**config.mk**
```make
export PLATFORM = asap7
export DESIGN_NAME = train_scheduler
export DESIGN_NICKNAME = d
export VERILOG_FILES = /design/src/rtl/train_pkg.sv /design/src/rtl/phase_timer.sv /design/src/rtl/train_scheduler.sv
export SDC_FILE = /design/constraint.sdc
export NUM_CORES = 1
export LEC_CHECK = 0
export CAP_MARGIN = 20
export CORE_MARGIN = 1.2
export CORE_UTILIZATION = 35
export CORNER = BC
export DETAILED_ROUTE_END_ITERATION = 12
export DONT_BUFFER_PORTS = 1
export GPL_TIMING_DRIVEN = 0
export HOLD_SLACK_MARGIN = 6.0
export MAX_ROUTING_LAYER = M5
export SYNTH_ARGS = -nofsm -noshare
export SYNTH_HDL_FRONTEND = slang
export SYNTH_SLANG_ARGS = --single-unit
```
**constraint.sdc**
```tcl
# times in ps, capacitances in fF
create_clock -name clk_i -period 403 [get_ports clk_i]
set_input_delay 40.3 -clock clk_i [delete_from_list [all_inputs] [get_ports clk_i]]
set_output_delay 40.3 -clock clk_i [all_outputs]
set_load 10 [all_outputs]
```
**src/rtl/train_pkg.sv**
```systemverilog
// Shared types and defaults for the on-chip training sequencer.
// Holds the phase state encoding and sizing constants.
package train_pkg;

    localparam int N_BP    = 4;
    localparam int EPOCH_W = 8;
    localparam int TO_W    = 8;
    localparam int TIMEOUT = 200;

    typedef enum logic [2:0] {
        S_IDLE,
        S_FWD,
        S_BWD,
        S_CLR,
        S_ERR
    } state_e;

    function automatic logic is_active(state_e s);
        return (s == S_FWD) || (s == S_BWD) || (s == S_CLR);
    endfunction

endpackage

```
**src/rtl/phase_timer.sv**
```systemverilog
// Per-phase watchdog: cleared on phase entry, counts enabled cycles,
// flags expiry on the last allowed cycle of a phase.
module phase_timer #(
    parameter int TO_W    = 8,
    parameter int TIMEOUT = 200
) (
    input  logic clk_i,
    input  logic rst_i,
    input  logic en_i,
    input  logic clr_i,
    output logic expire_o
);

    logic [TO_W-1:0] cnt_q;
    logic [TO_W-1:0] cnt_d;

    assign expire_o = (cnt_q == TO_W'(TIMEOUT - 1));

    // Next count: clear wins, otherwise count up and saturate at expiry
    always_comb begin
        cnt_d = cnt_q;
        if (en_i) begin
            if (clr_i) begin
                cnt_d = '0;
            end else if (!expire_o) begin
                cnt_d = cnt_q + 1'b1;
            end
        end
    end

    // Counter register
    always_ff @(posedge clk_i or negedge rst_i) begin
        if (!rst_i) begin
            cnt_q <= '0;
        end else begin
            cnt_q <= cnt_d;
        end
    end

endmodule

```
**src/rtl/train_scheduler.sv**
```systemverilog
// Training loop sequencer: forward, backprop and clear phases per epoch,
// with watchdog, abort and done/error handshake. Outputs are registered.
module train_scheduler
    import train_pkg::*;
#(
    parameter int N_BP    = train_pkg::N_BP,
    parameter int EPOCH_W = train_pkg::EPOCH_W,
    parameter int TO_W    = train_pkg::TO_W,
    parameter int TIMEOUT = train_pkg::TIMEOUT
) (
    input  logic               clk_i,
    input  logic               rst_i,
    input  logic               en_i,
    input  logic               init_i,
    input  logic [EPOCH_W-1:0] epochs_i,
    input  logic               abort_i,
    input  logic               f_end_i,
    input  logic [N_BP-1:0]    b_end_i,
    input  logic               zero_end_check_i,
    output logic               f0_pass_o,
    output logic               f1_pass_o,
    output logic               b_pass_o,
    output logic               zero_loss_o,
    output logic               zero_final_o,
    output logic               zero_weight_update_o,
    output logic               busy_o,
    output logic               done_o,
    output logic               err_o,
    output logic [EPOCH_W-1:0] epoch_o
);

    state_e             state_q, state_d;
    logic [EPOCH_W-1:0] epoch_q, epoch_d;
    logic [EPOCH_W-1:0] lat_q, lat_d;
    logic [N_BP-1:0]    mask_q, mask_d;
    logic               init_q, init_d;
    logic               done_q, done_d;
    logic               f0_q, f0_d;
    logic               f1_q, f1_d;
    logic               b_q, b_d;
    logic               z_q, z_d;
    logic               busy_q, busy_d;
    logic               err_q, err_d;
    logic               rise;
    logic               expire;
    logic               tmr_clr;

    assign rise    = init_i & ~init_q;
    assign tmr_clr = (state_d != state_q) || !is_active(state_q);

    phase_timer #(
        .TO_W    (TO_W),
        .TIMEOUT (TIMEOUT)
    ) u_timer (
        .clk_i    (clk_i),
        .rst_i    (rst_i),
        .en_i     (en_i),
        .clr_i    (tmr_clr),
        .expire_o (expire)
    );

    // Phase sequencing; exit conditions beat the watchdog, abort beats all
    always_comb begin
        state_d = state_q;
        epoch_d = epoch_q;
        lat_d   = lat_q;
        mask_d  = mask_q;
        init_d  = init_q;
        done_d  = done_q;
        if (en_i) begin
            init_d = init_i;
            done_d = 1'b0;
            if (abort_i) begin
                state_d = S_IDLE;
                epoch_d = '0;
                mask_d  = '0;
            end else begin
                unique case (state_q)
                    S_IDLE: begin
                        if (rise) begin
                            epoch_d = '0;
                            if (epochs_i != '0) begin
                                lat_d   = epochs_i;
                                state_d = S_FWD;
                            end else begin
                                done_d = 1'b1;
                            end
                        end
                    end
                    S_FWD: begin
                        if (f_end_i) begin
                            state_d = S_BWD;
                            mask_d  = '0;
                        end else if (expire) begin
                            state_d = S_ERR;
                        end
                    end
                    S_BWD: begin
                        mask_d = mask_q | b_end_i;
                        if (&mask_d) begin
                            state_d = S_CLR;
                        end else if (expire) begin
                            state_d = S_ERR;
                        end
                    end
                    S_CLR: begin
                        if (zero_end_check_i) begin
                            epoch_d = epoch_q + 1'b1;
                            if (epoch_d == lat_q) begin
                                state_d = S_IDLE;
                                done_d  = 1'b1;
                            end else begin
                                state_d = S_FWD;
                            end
                        end else if (expire) begin
                            state_d = S_ERR;
                        end
                    end
                    S_ERR: begin
                        state_d = S_ERR;
                    end
                    default: begin
                        state_d = S_IDLE;
                    end
                endcase
            end
        end
    end

    // Moore decode of the next state into registered outputs
    always_comb begin
        f0_d   = (state_d == S_FWD) && (epoch_d == '0);
        f1_d   = (state_d == S_FWD) && (epoch_d != '0);
        b_d    = (state_d == S_BWD);
        z_d    = (state_d == S_CLR);
        busy_d = is_active(state_d);
        err_d  = (state_d == S_ERR);
    end

    // State, counters and output registers
    always_ff @(posedge clk_i or negedge rst_i) begin
        if (!rst_i) begin
            state_q <= S_IDLE;
            epoch_q <= '0;
            lat_q   <= '0;
            mask_q  <= '0;
            init_q  <= 1'b0;
            done_q  <= 1'b0;
            f0_q    <= 1'b0;
            f1_q    <= 1'b0;
            b_q     <= 1'b0;
            z_q     <= 1'b0;
            busy_q  <= 1'b0;
            err_q   <= 1'b0;
        end else begin
            state_q <= state_d;
            epoch_q <= epoch_d;
            lat_q   <= lat_d;
            mask_q  <= mask_d;
            init_q  <= init_d;
            done_q  <= done_d;
            f0_q    <= f0_d;
            f1_q    <= f1_d;
            b_q     <= b_d;
            z_q     <= z_d;
            busy_q  <= busy_d;
            err_q   <= err_d;
        end
    end

    assign f0_pass_o            = f0_q;
    assign f1_pass_o            = f1_q;
    assign b_pass_o             = b_q;
    assign zero_loss_o          = z_q;
    assign zero_final_o         = z_q;
    assign zero_weight_update_o = z_q;
    assign busy_o               = busy_q;
    assign done_o               = done_q;
    assign err_o                = err_q;
    assign epoch_o              = epoch_q;

endmodule

```
==> tab_implementation.tex, run 1 <==
\begin{tabular}{lr}
\hline
Metric & Value \\
\hline
\multicolumn{2}{l}{\textbf{Logic synthesis}} \\
Synthesis warning total & 1 \\
Most instantiated flip-flop cell in the synthesis netlist & DFFASRHQNx1\_ASAP7\_75t\_R \\
Combined area of all synthesized cells & 37.5 µm² \\
Synth cell types & 40 \\
Flip-flop and latch count after synthesis & 39 \\
Sequential element share of the synthesized area & 39.5\% \\
Mapped Avg Cell Area & 0.144 µm² \\
Cell count after synthesis & 261 \\
Asr flop ratio synth & 100\% \\
\multicolumn{2}{l}{\textbf{Floorplan}} \\
Starting Density & 36.5\% \\
I/O pin cnt & 36 \\
Die Y-Extent & 12.7 µm \\
Die X & 12.7 µm \\
Area of the core & 102 µm² \\
Standard-cell row count & 37 \\
DIE AREA & 162 µm² \\
\multicolumn{2}{l}{\textbf{Detailed routing}} \\
Number of nets still failing antenna checks after routing & 0 \\
Via total after detailed routing & 2,670 \\
DR WL/cell & 1.91 µm \\
DRC violations left & 0 \\
Ratio of routed vias to standard cells & 6.76 \\
TritonRoute pass-1 iters & 3 \\
Routed wire length & 754 µm \\
Initial DRC count & 79 \\
\multicolumn{2}{l}{\textbf{Pwr}} \\
Logic pwr share & 32.4\% \\
Peak supply drop & 1.86 mV \\
Reported leakage power & 20.6 nW \\
Internal power summed over all cells & 0.000199 W \\
Switching power as a share of total power & 37.3\% \\
Share of total power in the clock network & 28.9\% \\
Flop pwr share & 38.7\% \\
Power density of the placed cells & 7370 mW/mm² \\
Net switching power figure & 0.000118 W \\
\multicolumn{2}{l}{\textbf{CTS}} \\
Clock network latency to the later pin of the worst-skew pair & 41 ps \\
Total clock sinks & 39 \\
Clk Tree Root Cell & BUFx2\_ASAP7\_75t\_R \\
Maximum buffer depth of the clock tree & 2 \\
Hold buffer count at cts & 12 \\
Deepest level of the CTS H-tree & 2 \\
Total CTS buffers & 5 \\
Clock tree from TritonCTS & done \\
Clock-pin transition on the worst setup and hold timing paths & 30 ps \\
Post-CTS setup buffer count & 0 \\
Number of gates resized after CTS & 0 \\
\multicolumn{2}{l}{\textbf{Placed design}} \\
Global placement routability congestion & 0.628 \\
Total placed cells including tap cells & 373 \\
Placed wire-length estimate & 562 µm \\
Number of I/O port buffers & 0 \\
Placed instance area & 41.3 µm² \\
\multicolumn{2}{l}{\textbf{Final layout}} \\
NumNets Final & 339 \\
Area overhead of the layout relative to synthesis & 15.0\% \\
Commonest non-fill, non-tap cell in the layout & INVx1\_ASAP7\_75t\_R \\
Final Non-Filler Cells & 395 \\
\# diodes & 0 \\
Total non-filler cell area in the finished layout & 43.1 µm² \\
Commonest cells after routing, fill and taps aside & 40 x INVx1\_ASAP7\_75t\_R, 39 x DFFASRHQNx1\_ASAP7\_75t\_R, 39 x TIEHIx1\_ASAP7\_75t\_R \\
Final Util & 42.0\% \\
Share of final-layout standard cells stronger than drive strength 1 & 26.8\% \\
\multicolumn{2}{l}{\textbf{Critical path}} \\
Register-to-Register Path Depth & 7 \\
Peak per-stage delay on the critical path & 61 ps \\
Required time reported for the critical path endpoint & 431 ps \\
Maximum fanout along the worst path & 7 \\
Crit start category & flop \\
Element type at the critical path end & flop \\
Beginning of the critical path & epoch\_o[5] \\
Critical path capture point & u\_timer.cnt\_q[6] \\
Register-to-register setup slack & 123 ps \\
Type of the worst setup path & reg2reg \\
Worst endpoint data arrival time & 308 ps \\
Worst-path cell with the longest stage delay & DFFASRHQNx1\_ASAP7\_75t\_R \\
Reg-to-Reg Start & epoch\_o[5] \\
Cell-by-cell listing of the critical path & INVx1 > AND5x1 > OR4x1 > AO211x2 > AO221x1 > OA21x2 > AND4x1 \\
Endpoint of the worst-slack reg-to-reg timing path & u\_timer.cnt\_q[6] \\
\multicolumn{2}{l}{\textbf{GRT}} \\
M2 capacity usage during global routing & 13.4\% \\
Vias in the first global route & 2,444 \\
Wire length of the first global-routing pass & 1190 µm \\
Global-route total usage across every layer & 7.40\% \\
Global Route M4 Usage & 2.20\% \\
GRT Max-Usage Layer & M2 \\
M3 Track Usage GR & 10.6\% \\
Largest net degree at the start of global routing & 40 \\
Global route overflow & 0 \\
\multicolumn{2}{l}{\textbf{Timing}} \\
Final-report max-slew violation count & 0 \\
Final number of setup-violating endpoints & 0 \\
Relative slew slack & 58.1\% \\
Actual transition at the worst max-transition pin & 134 ps \\
Skew final & 3.87 ps \\
Worst Hold Margin & 9.18 ps \\
Min cycle time layout & 280 ps \\
Hold Fails Final Rpt & 0 \\
Share of the clock period used by the worst path after layout & 69.6\% \\
Setup repair after global routing missed its margin & no \\
Total Neg Setup Slack & 0 ps \\
Max frequency & 3570 MHz \\
\multicolumn{2}{l}{\textbf{Hold path}} \\
Hold path start & b\_end\_i[0] \\
Worst min path class & in2reg \\
\multicolumn{2}{l}{\textbf{Status}} \\
Status & complete, no violations \\
\multicolumn{2}{l}{\textbf{Flow run}} \\
Max-Cap Viols & 0 \\
\hline
\end{tabular}
[through the flow]
step	power, W	setup WS, ps
final	0.000318	123
after global routing	0.000329	117
after CTS	0.000319	124
after detailed placement	0.000223	131
after global placement	0.000222	131
after floorplan	0.000215	146
[routing by layer]
metal	share of wire (%)	wire, µm
M2	40	302
M3	47	352
M4	10	77
M5	2.9	22
M6	0	0
M7	0	0
[synthesized netlist by cell type, types with 4 or more instances]
library cell             number  area, µm²
OAI21x1_ASAP7_75t_R           4      0.467
BUFx2_ASAP7_75t_R             9      0.656
AND4x1_ASAP7_75t_R            7      0.714
OA31x2_ASAP7_75t_R            5       1.09
AO31x2_ASAP7_75t_R            5       1.17
INVx1_ASAP7_75t_R            40       1.75
XNOR2x2_ASAP7_75t_R           9       1.44
OA21x2_ASAP7_75t_R            9      0.919
OR4x1_ASAP7_75t_R            10       1.02
AO21x1_ASAP7_75t_R           16       1.40
XOR2x2_ASAP7_75t_R            6      0.962
OR3x1_ASAP7_75t_R            16       1.40
NOR2x1_ASAP7_75t_R           12       1.05
NOR3x1_ASAP7_75t_R            4      0.642
AND2x2_ASAP7_75t_R            4      0.350
NAND2x1_ASAP7_75t_R           9      0.787
AOI21x1_ASAP7_75t_R           8      0.933
AND3x1_ASAP7_75t_R           13       1.14
DFFASRHQNx1_ASAP7_75t_R      39       14.8
[state kept, by name, indices dropped and copies added, names as in the netlist]
register / flops
f0_pass_o: 1
busy_o: 1
state_q: 3
u_timer.cnt_q: 8
init_q: 1
epoch_o: 8
done_o: 1
b_pass_o: 1
lat_q: 8
zero_final_o: 1
f1_pass_o: 1
err_o: 1
mask_q: 4
[power by group through the flow]
stage          registers (W)   logic, W  clock network (W)
2_1_floorplan       0.000124  0.0000906                  0
3_3_place_gp        0.000126  0.0000960                  0
3_5_place_dp        0.000126  0.0000966                  0
4_1_cts             0.000123   0.000103          0.0000930
5_1_grt             0.000124   0.000108          0.0000972
6_report            0.000123   0.000103          0.0000918
[cell families after synthesis]
family	share of synthesized area [%]
simple gates	22.5
other cells	0.117
xor+xnor	6.42
flops	39.5
compound gates	23.0
buf+inv	8.49
[final cells by class]
type / count / area [µm²]
clock buffer: 6 / 0.598
clock inverter: 2 / 0.175
tie: 39 / 1.71
tap: 74 / 2.16
inverter: 41 / 1.85
sequential: 39 / 14.8
fill: 509 / 59.4
timing repair buffer: 14 / 1.02
multi-input combinational: 165 / 19.4
buffer: 15 / 1.33
[worst min path at each step]
stage / end / depth (start not counted) / slack [ps]
6_report: mask_q[0] / 3 / 9
5_1_grt: mask_q[2] / 2 / 7
3_5_place_dp: zero_final_o / 0 / 25
3_3_place_gp: b_pass_o / 0 / 25
2_1_floorplan: b_pass_o / 0 / 23
4_1_cts: mask_q[2] / 3 / 7
[critical path, delay by kind of cell (launching register included)]
family	cells	cell delay, ps
buf+inv	1	48
simple gates	3	82
compound gates	3	72
flops	1	61
Note: power is estimated with default switching activity, not from simulation.
==> run 2: changes to the inputs <==
Clock period 403 ps to 270 ps, I/O delays scaled along.
==> run 2 against run 1 <==
  * Global-route usage up 0.10 points
  * Critical path type unchanged
  * Critical endpoint is now f0_pass_o
  * Sequential share of layout area is 1.8 points lower
  * Clock skew grew 0.35 ps
  * Register-to-register slack lost 120 ps
  * Largest cell class unchanged
  * Combinational power increased by 65%
  * Sequential cell count unchanged
==> tab_implementation.tex, run 2 (synthesis results as in run 1) <==
\begin{tabular}{lr}
\hline
Metric & Value \\
\hline
\multicolumn{2}{l}{\textbf{Status}} \\
Status & complete, no violations (unchanged) \\
\multicolumn{2}{l}{\textbf{Detailed routing}} \\
DR WL/cell & 1.84 µm (was 1.91 µm) \\
Via total after detailed routing & 2,757 (was 2,670) \\
Initial DRC count & 93 (was 79) \\
TritonRoute pass-1 iters & 3 (unchanged) \\
Ratio of routed vias to standard cells & 6.52 (was 6.76) \\
DRC violations left & 0 (unchanged) \\
Number of nets still failing antenna checks after routing & 0 (unchanged) \\
Routed wire length & 779 µm (was 754 µm) \\
\multicolumn{2}{l}{\textbf{Timing}} \\
Setup repair after global routing missed its margin & no (unchanged) \\
Total Neg Setup Slack & 0 ps (unchanged) \\
Share of the clock period used by the worst path after layout & 98.2\% (was 69.6\%) \\
Skew final & 4.22 ps (was 3.87 ps) \\
Min cycle time layout & 265 ps (was 280 ps) \\
Hold Fails Final Rpt & 0 (unchanged) \\
Worst Hold Margin & 7.17 ps (was 9.18 ps) \\
Relative slew slack & 58.2\% (was 58.1\%) \\
Max frequency & 3770 MHz (was 3570 MHz) \\
Final-report max-slew violation count & 0 (unchanged) \\
Final number of setup-violating endpoints & 0 (unchanged) \\
Actual transition at the worst max-transition pin & 134 ps (about the same) \\
\multicolumn{2}{l}{\textbf{Pwr}} \\
Power density of the placed cells & 10,800 mW/mm² (was 7370 mW/mm²) \\
Overall power & 0.000490 W (was 0.000318 W) \\
Internal power summed over all cells & 0.000308 W (was 0.000199 W) \\
Net switching power figure & 0.000181 W (was 0.000118 W) \\
Reported leakage power & 23.6 nW (was 20.6 nW) \\
Peak supply drop & 2.87 mV (was 1.86 mV) \\
Logic pwr share & 34.6\% (was 32.4\%) \\
Switching power as a share of total power & 37.0\% (was 37.3\%) \\
Share of total power in the clock network & 28.1\% (was 28.9\%) \\
Flop pwr share & 37.3\% (was 38.7\%) \\
\multicolumn{2}{l}{\textbf{Floorplan}} \\
DIE AREA & 162 µm² (unchanged) \\
Area of the core & 102 µm² (unchanged) \\
I/O pin cnt & 36 (unchanged) \\
Starting Density & 36.5\% (unchanged) \\
Die X & 12.7 µm (unchanged) \\
Die Y-Extent & 12.7 µm (unchanged) \\
Standard-cell row count & 37 (unchanged) \\
\multicolumn{2}{l}{\textbf{Hold path}} \\
Worst min path class & in2async (was in2reg) \\
\multicolumn{2}{l}{\textbf{CTS}} \\
Deepest level of the CTS H-tree & 2 (unchanged) \\
Clk Tree Root Cell & BUFx2\_ASAP7\_75t\_R (unchanged) \\
Total clock sinks & 39 (unchanged) \\
Clock tree from TritonCTS & done (unchanged) \\
Total CTS buffers & 5 (unchanged) \\
Maximum buffer depth of the clock tree & 2 (unchanged) \\
Clock-pin transition on the worst setup and hold timing paths & 31 ps (was 30 ps) \\
Clock network latency to the later pin of the worst-skew pair & 41 ps (about the same) \\
\multicolumn{2}{l}{\textbf{GRT}} \\
Vias in the first global route & 2,509 (was 2,444) \\
Global route overflow & 0 (unchanged) \\
Largest net degree at the start of global routing & 40 (unchanged) \\
Global-route total usage across every layer & 7.50\% (was 7.40\%) \\
Wire length of the first global-routing pass & 1210 µm (was 1190 µm) \\
\multicolumn{2}{l}{\textbf{Final layout}} \\
Area overhead of the layout relative to synthesis & 21.2\% (was 15.0\%) \\
\# diodes & 0 (unchanged) \\
Commonest cells after routing, fill and taps aside & 42 x BUFx2\_ASAP7\_75t\_R, 39 x DFFASRHQNx1\_ASAP7\_75t\_R, 39 x TIEHIx1\_ASAP7\_75t\_R (was 40 x INVx1\_ASAP7\_75t\_R, 39 x DFFASRHQNx1\_ASAP7\_75t\_R, 39 x TIEHIx1\_ASAP7\_75t\_R) \\
Share of final-layout standard cells stronger than drive strength 1 & 34.1\% (was 26.8\%) \\
Commonest non-fill, non-tap cell in the layout & BUFx2\_ASAP7\_75t\_R (was INVx1\_ASAP7\_75t\_R) \\
NumNets Final & 367 (was 339) \\
Number of filler cells placed in the layout & 515 (was 509) \\
\multicolumn{2}{l}{\textbf{Critical path}} \\
Cell-by-cell listing of the critical path & BUFx6f > OR5x1 > BUFx3 > BUFx6f > XNOR2x2 > AO32x1 > BUFx3 > OR4x1 > OR4x1 > NOR3x2 (was INVx1 > AND5x1 > OR4x1 > AO211x2 > AO221x1 > OA21x2 > AND4x1) \\
Reg-to-Reg Start & epoch\_o[0] (was epoch\_o[5]) \\
Type of the worst setup path & reg2reg (unchanged) \\
Cell type group with the largest total delay on the critical path & simple AND/OR/NAND/NOR gates (unchanged) \\
Worst-path cell with the longest stage delay & DFFASRHQNx1\_ASAP7\_75t\_R (unchanged) \\
Endpoint of the worst-slack reg-to-reg timing path & f0\_pass\_o (was u\_timer.cnt\_q[6]) \\
Number of logic stages on the critical path including buffering & 10 (was 7) \\
Required time reported for the critical path endpoint & 298 ps (was 431 ps) \\
Element type at the critical path end & flop (unchanged) \\
Worst endpoint data arrival time & 293 ps (was 308 ps) \\
Register-to-register setup slack & 5 ps (was 123 ps) \\
Register-to-Register Path Depth & 10 (was 7) \\
Maximum fanout along the worst path & 5 (was 7) \\
Critical path buffers and inverters & 4 (was 1) \\
Crit start category & flop (unchanged) \\
Peak per-stage delay on the critical path & 47 ps (was 61 ps) \\
\multicolumn{2}{l}{\textbf{Placed design}} \\
Global placement routability congestion & 0.628 (unchanged) \\
Number of I/O port buffers & 0 (unchanged) \\
Placed wire-length estimate & 562 µm (unchanged) \\
\multicolumn{2}{l}{\textbf{Flow run}} \\
Max-Cap Viols & 0 (unchanged) \\
\hline
\end{tabular}
## run 2: cell types whose count changed in the layout (fill, tap and decap cells not counted), sizes merged
cell and change:
BUF +28
## run 2: power by group through the flow
stage	clock network, W	logic [W]	registers, W
after floorplan	0	0.000135	0.000186
after CTS	0.000139	0.000170	0.000183
final	0.000138	0.000170	0.000183
after global routing	0.000145	0.000177	0.000184
after detailed placement	0	0.000144	0.000188
after global placement	0	0.000143	0.000188
## run 2: per-layer routing
layer | routed length (µm) | global-route usage, % | vias to the layer above
M7 | 0 | - | -
M6 | 0 | - | 0
M5 | 21 | 1.72 | 0
M4 | 82 | 2.10 | 19
M3 | 366 | 10.9 | 155
M2 | 309 | 13.5 | 1535
M1 | - | - | 1048
## run 2: area by class of cell
cell class	instances	area (µm²)	share of cell area, %
timing repair buffer	43	3.40	7.48
tap	74	2.16	4.75
sequential	39	14.8	32.6
inverter	41	1.91	4.21
clock buffer	6	0.598	1.32
clock inverter	2	0.175	0.385
buffer	14	1.20	2.63
tie	39	1.71	3.76
multi-input combinational	165	19.5	42.9
## run 2: worst max path at each step
stage               start               end
3_3_place_gp   epoch_o[5]  u_timer.cnt_q[6]
3_5_place_dp   epoch_o[5]  u_timer.cnt_q[6]
2_1_floorplan  epoch_o[5]  u_timer.cnt_q[6]
5_1_grt        epoch_o[0]            done_o
6_report       epoch_o[0]         f0_pass_o
4_1_cts        state_q[1]         f0_pass_o
## run 2: repair_timing
| action | 4_1_cts | 5_1_grt |
|---|---|---|
| hold buffers | 27 | 2 |
| setup endpoints to repair | 9 | 8 |
| pin swaps | 0 | 5 |
| setup buffers | 1 | 13 |
| resized for setup | 3 | 3 |
| hold endpoints to repair | 53 | 2 |
## run 2: stage by stage
stage                     instances  setup slack (ps)  instance area [µm²]  utilization, %
final                           423              4.95                 45.4            44.3
after global routing            423            0.0833                 45.4            44.3
after CTS                       409             0.680                 44.1            43.1
after global placement          373             -2.36                 41.3            40.3
after detailed placement        373             -2.43                 41.3            40.3
after floorplan                 299              13.0                 39.1               -
## run 2: worst reg2reg max path, delay by kind of cell (launching register included)
| family | cells | stage delay [ps] |
|---|---|---|
| buffers and inverters | 4 | 63 |
| xor gates and xnor gates | 1 | 17 |
| AOI/OAI and AO/OA | 1 | 21 |
| DFF | 1 | 47 |
| and+or+nand+nor | 4 | 104 |
==> run 3: changes to the inputs <==
Settings changed: BUFFER_PORTS_ARGS from default to -buffer_cell BUFx2_ASAP7_75t_R, CTS_CLUSTER_SIZE from default to 40, DONT_BUFFER_PORTS 1 to default, SYNTH_HIERARCHICAL from default to 1, SYNTH_MINIMUM_KEEP_SIZE from default to 0.
==> run 3 against run 2 <==
  * The run now ends with negative setup slack unresolved
  * Clock-buffer cell count grew 1
  * Critical path depth grew 2
  * Clock power grew 4%
  * Area after synthesis grew 1.3%
  * Register-to-register slack lost 54 ps
  * Via count grew 4.8%
  * Global-route usage shrank 0.13 points
  * Die area grew 1.1%
  * Critical path type unchanged
  * Largest cell class unchanged
==> tab_implementation.tex, run 3 <==
\begin{tabular}{lr}
\hline
Metric & Value \\
\hline
\multicolumn{2}{l}{\textbf{Timing}} \\
Share of the clock period used by the worst path after layout & 118\% (was 98.2\%) \\
Skew final & 3.19 ps (was 4.22 ps) \\
Actual transition at the worst max-transition pin & 127 ps (was 134 ps) \\
Setup repair after global routing missed its margin & yes (was no) \\
Final-report max-slew violation count & 0 (unchanged) \\
Hold Fails Final Rpt & 0 (unchanged) \\
Final critical-path setup slack & -48.6 ps (was 4.95 ps) \\
Min cycle time layout & 319 ps (was 265 ps) \\
Final number of setup-violating endpoints & 8 (was 0) \\
Relative slew slack & 60.4\% (was 58.2\%) \\
Worst Hold Margin & 7.72 ps (was 7.17 ps) \\
Max frequency & 3140 MHz (was 3770 MHz) \\
\multicolumn{2}{l}{\textbf{Critical path}} \\
Reg-to-Reg Start & state\_q[1] (was epoch\_o[0]) \\
Endpoint of the worst-slack reg-to-reg timing path & u\_timer/cnt\_q[4] (was f0\_pass\_o) \\
Element type at the critical path end & flop (unchanged) \\
Type of the worst setup path & reg2reg (unchanged) \\
Register-to-register setup slack & -49 ps (was 5 ps) \\
Register-to-Register Path Depth & 12 (was 10) \\
Worst endpoint data arrival time & 346 ps (was 293 ps) \\
Required time reported for the critical path endpoint & 297 ps (was 298 ps) \\
Maximum fanout along the worst path & 9 (was 5) \\
Crit start category & flop (unchanged) \\
\multicolumn{2}{l}{\textbf{Detailed routing}} \\
Via total after detailed routing & 2,888 (was 2,757) \\
Routed wire length & 754 µm (was 779 µm) \\
Ratio of routed vias to standard cells & 6.12 (was 6.52) \\
Number of nets still failing antenna checks after routing & 0 (unchanged) \\
Detail Route M4 WL & 48 µm (was 82 µm) \\
DRC violations left & 0 (unchanged) \\
Routed length on M2 & 327 µm (was 309 µm) \\
Initial DRC count & 63 (was 93) \\
M3 WL post-DR & 355 µm (was 366 µm) \\
DR WL/cell & 1.60 µm (was 1.84 µm) \\
TritonRoute pass-1 iters & 4 (was 3) \\
\multicolumn{2}{l}{\textbf{Pwr}} \\
Peak supply drop & 4.49 mV (was 2.87 mV) \\
Power density of the placed cells & 12,600 mW/mm² (was 10,800 mW/mm²) \\
Overall power & 0.000613 W (was 0.000490 W) \\
Reported leakage power & 26.7 nW (was 23.6 nW) \\
\multicolumn{2}{l}{\textbf{Logic synthesis}} \\
Commonest cells in the synthesized netlist & 42 x INVx1\_ASAP7\_75t\_R, 39 x DFFASRHQNx1\_ASAP7\_75t\_R, 24 x AO21x1\_ASAP7\_75t\_R (was 40 x INVx1\_ASAP7\_75t\_R, 39 x DFFASRHQNx1\_ASAP7\_75t\_R, 16 x AO21x1\_ASAP7\_75t\_R, 16 x OR3x1\_ASAP7\_75t\_R, 13 x AND3x1\_ASAP7\_75t\_R) \\
Cell count after synthesis & 281 (was 261) \\
Most instantiated flip-flop cell in the synthesis netlist & DFFASRHQNx1\_ASAP7\_75t\_R (unchanged) \\
Yosys top cell by area & DFFASRHQNx1\_ASAP7\_75t\_R (unchanged) \\
Synthesis warning total & 33 (was 1) \\
Mapped Avg Cell Area & 0.135 µm² (was 0.144 µm²) \\
Count leader, synth & INVx1\_ASAP7\_75t\_R (unchanged) \\
Sequential element share of the synthesized area & 39.0\% (was 39.5\%) \\
Synth cell types & 39 (was 40) \\
Combined area of all synthesized cells & 38.0 µm² (was 37.5 µm²) \\
Flip-flop and latch count after synthesis & 39 (unchanged) \\
Area share of the largest cell type after synthesis & 39.0\% (was 39.5\%) \\
Asr flop ratio synth & 100\% (unchanged) \\
Synth area leaders & DFFASRHQNx1\_ASAP7\_75t\_R 39\%, AO21x1\_ASAP7\_75t\_R 5.5\%, OAI21x1\_ASAP7\_75t\_R 4.9\% (was DFFASRHQNx1\_ASAP7\_75t\_R 39\%, INVx1\_ASAP7\_75t\_R 4.7\%, XNOR2x2\_ASAP7\_75t\_R 3.9\%) \\
\multicolumn{2}{l}{\textbf{Floorplan}} \\
Die Y-Extent & 12.8 µm (was 12.7 µm) \\
DIE AREA & 164 µm² (was 162 µm²) \\
Starting Density & 35.7\% (was 36.5\%) \\
Die X & 12.8 µm (was 12.7 µm) \\
Area of the core & 106 µm² (was 102 µm²) \\
I/O pin cnt & 36 (unchanged) \\
Standard-cell row count & 38 (was 37) \\
\multicolumn{2}{l}{\textbf{Final layout}} \\
NumNets Final & 414 (was 367) \\
Commonest cells after routing, fill and taps aside & 59 x BUFx2\_ASAP7\_75t\_R, 40 x INVx1\_ASAP7\_75t\_R, 39 x DFFASRHQNx1\_ASAP7\_75t\_R, 39 x TIEHIx1\_ASAP7\_75t\_R, 27 x BUFx3\_ASAP7\_75t\_R (was 42 x BUFx2\_ASAP7\_75t\_R, 39 x DFFASRHQNx1\_ASAP7\_75t\_R, 39 x TIEHIx1\_ASAP7\_75t\_R) \\
Share of final-layout standard cells stronger than drive strength 1 & 37.1\% (was 34.1\%) \\
\# diodes & 0 (unchanged) \\
Area overhead of the layout relative to synthesis & 28.1\% (was 21.2\%) \\
Commonest non-fill, non-tap cell in the layout & BUFx2\_ASAP7\_75t\_R (unchanged) \\
Total non-filler cell area in the finished layout & 48.6 µm² (was 45.4 µm²) \\
Final Non-Filler Cells & 472 (was 423) \\
\multicolumn{2}{l}{\textbf{CTS}} \\
Total clock sinks & 39 (unchanged) \\
Clk Tree Root Cell & BUFx2\_ASAP7\_75t\_R (unchanged) \\
Clock-pin transition on the worst setup and hold timing paths & 27 ps (was 31 ps) \\
Total CTS buffers & 5 (unchanged) \\
Clock tree from TritonCTS & done (unchanged) \\
Maximum buffer depth of the clock tree & 2 (unchanged) \\
Clock network latency to the later pin of the worst-skew pair & 40 ps (was 41 ps) \\
Deepest level of the CTS H-tree & 2 (unchanged) \\
\multicolumn{2}{l}{\textbf{GRT}} \\
Vias in the first global route & 2,628 (was 2,509) \\
Global-route total usage across every layer & 7.37\% (was 7.50\%) \\
Global route overflow & 0 (unchanged) \\
Largest net degree at the start of global routing & 40 (unchanged) \\
Wire length of the first global-routing pass & 1230 µm (was 1210 µm) \\
\multicolumn{2}{l}{\textbf{Placed design}} \\
Number of I/O port buffers & 35 (was 0) \\
Global placement routability congestion & 0.610 (was 0.628) \\
Total placed cells including tap cells & 429 (was 373) \\
Placed wire-length estimate & 558 µm (was 562 µm) \\
Placed instance area & 44.4 µm² (was 41.3 µm²) \\
\multicolumn{2}{l}{\textbf{Status}} \\
Status & complete, but fails checks (was complete, no violations) \\
Violated checks & negative setup slack \\
\multicolumn{2}{l}{\textbf{Hold path}} \\
Worst min path class & in2async (unchanged) \\
\multicolumn{2}{l}{\textbf{Flow run}} \\
Max-Cap Viols & 0 (unchanged) \\
\hline
\end{tabular}
[run 3: cells by family (layout without fill, tap and decap cells)]
logic type	Yosys count	count (layout)	synth area share [%]
AND/OR/NAND/NOR	91	91	23.1
AO/OA/AOI/OAI	81	81	24.8
buffers and inverters	57	135	8.26
flip-flops	39	39	39.0
other	2	39	0.231
XOR/XNOR	11	11	4.65
[run 3: per-stage QoR]
stage / setup TNS (ps) / utilization, % / setup WS (ps)
5_1_grt: -420 / 45.7 / -55.3
2_1_floorplan: -453 / - / -62.9
4_1_cts: -387 / 44.7 / -52.1
3_5_place_dp: -585 / 41.8 / -80.3
6_report: -358 / 45.7 / -48.6
3_3_place_gp: -575 / 41.8 / -79.5
[run 3: final cells by class]
type	count	area (µm²)
well taps	76	2.22
tie cells	39	1.71
repair buffers	71	5.54
fillers	536	57.8
flip-flops and latches	39	14.8
clock buffers	7	0.773
multi-input cells	183	20.3
plain buffers	14	1.31
inverters	42	1.90
clock inverters	1	0.0729
[run 3: worst max-delay path by stage]
stage | startpoint | endpoint | slack [ps] | cells after the start
after floorplan | epoch_o[2] | u_timer/cnt_q[4] | -63 | 13
after CTS | epoch_o[2] | u_timer/cnt_q[4] | -52 | 13
after global routing | epoch_o[0] | u_timer/cnt_q[4] | -55 | 13
final | state_q[1] | u_timer/cnt_q[4] | -49 | 12
after detailed placement | epoch_o[2] | u_timer/cnt_q[4] | -80 | 13
after global placement | epoch_o[2] | u_timer/cnt_q[4] | -80 | 13
[run 3: routing by layer]
| metal | up-vias | share of wire (%) | global-route usage (%) |
|---|---|---|---|
| M2 | 1563 | 43 | 13.7 |
| M6 | 0 | 0 | - |
| M1 | 1158 | - | - |
| M7 | - | 0 | - |
| M5 | 0 | 3.1 | 1.75 |
| M4 | 32 | 6.4 | 1.38 |
| M3 | 135 | 47 | 10.8 |
[run 3: where the power goes]
part           internal [W]  switching (W)
clock             0.0000689      0.0000754
sequential         0.000184      0.0000231
combinational      0.000131       0.000131
[run 3: critical path: stages (launching register included)]
cell and delay, ps:
DFFASRHQNx1_ASAP7_75t_R 43, BUFx2_ASAP7_75t_R 24, INVx1_ASAP7_75t_R 23, OR4x1_ASAP7_75t_R 32, OR2x2_ASAP7_75t_R 19, OA211x2_ASAP7_75t_R 25, AO21x2_ASAP7_75t_R 20, AND3x1_ASAP7_75t_R 14
OR5x2_ASAP7_75t_R 40, INVx4_ASAP7_75t_R 11, NAND2x2_ASAP7_75t_R 10, OR3x4_ASAP7_75t_R 34, OAI21x1_ASAP7_75t_R 7
[run 3: what timing repair did]
action                                 4_1_cts  5_1_grt
hold buffers                                11        0
pin swaps                                    4        6
setup buffers                               14       11
setup endpoints to repair                    8       10
gates resized for setup                      4        6
endpoints found under the hold margin       11        0
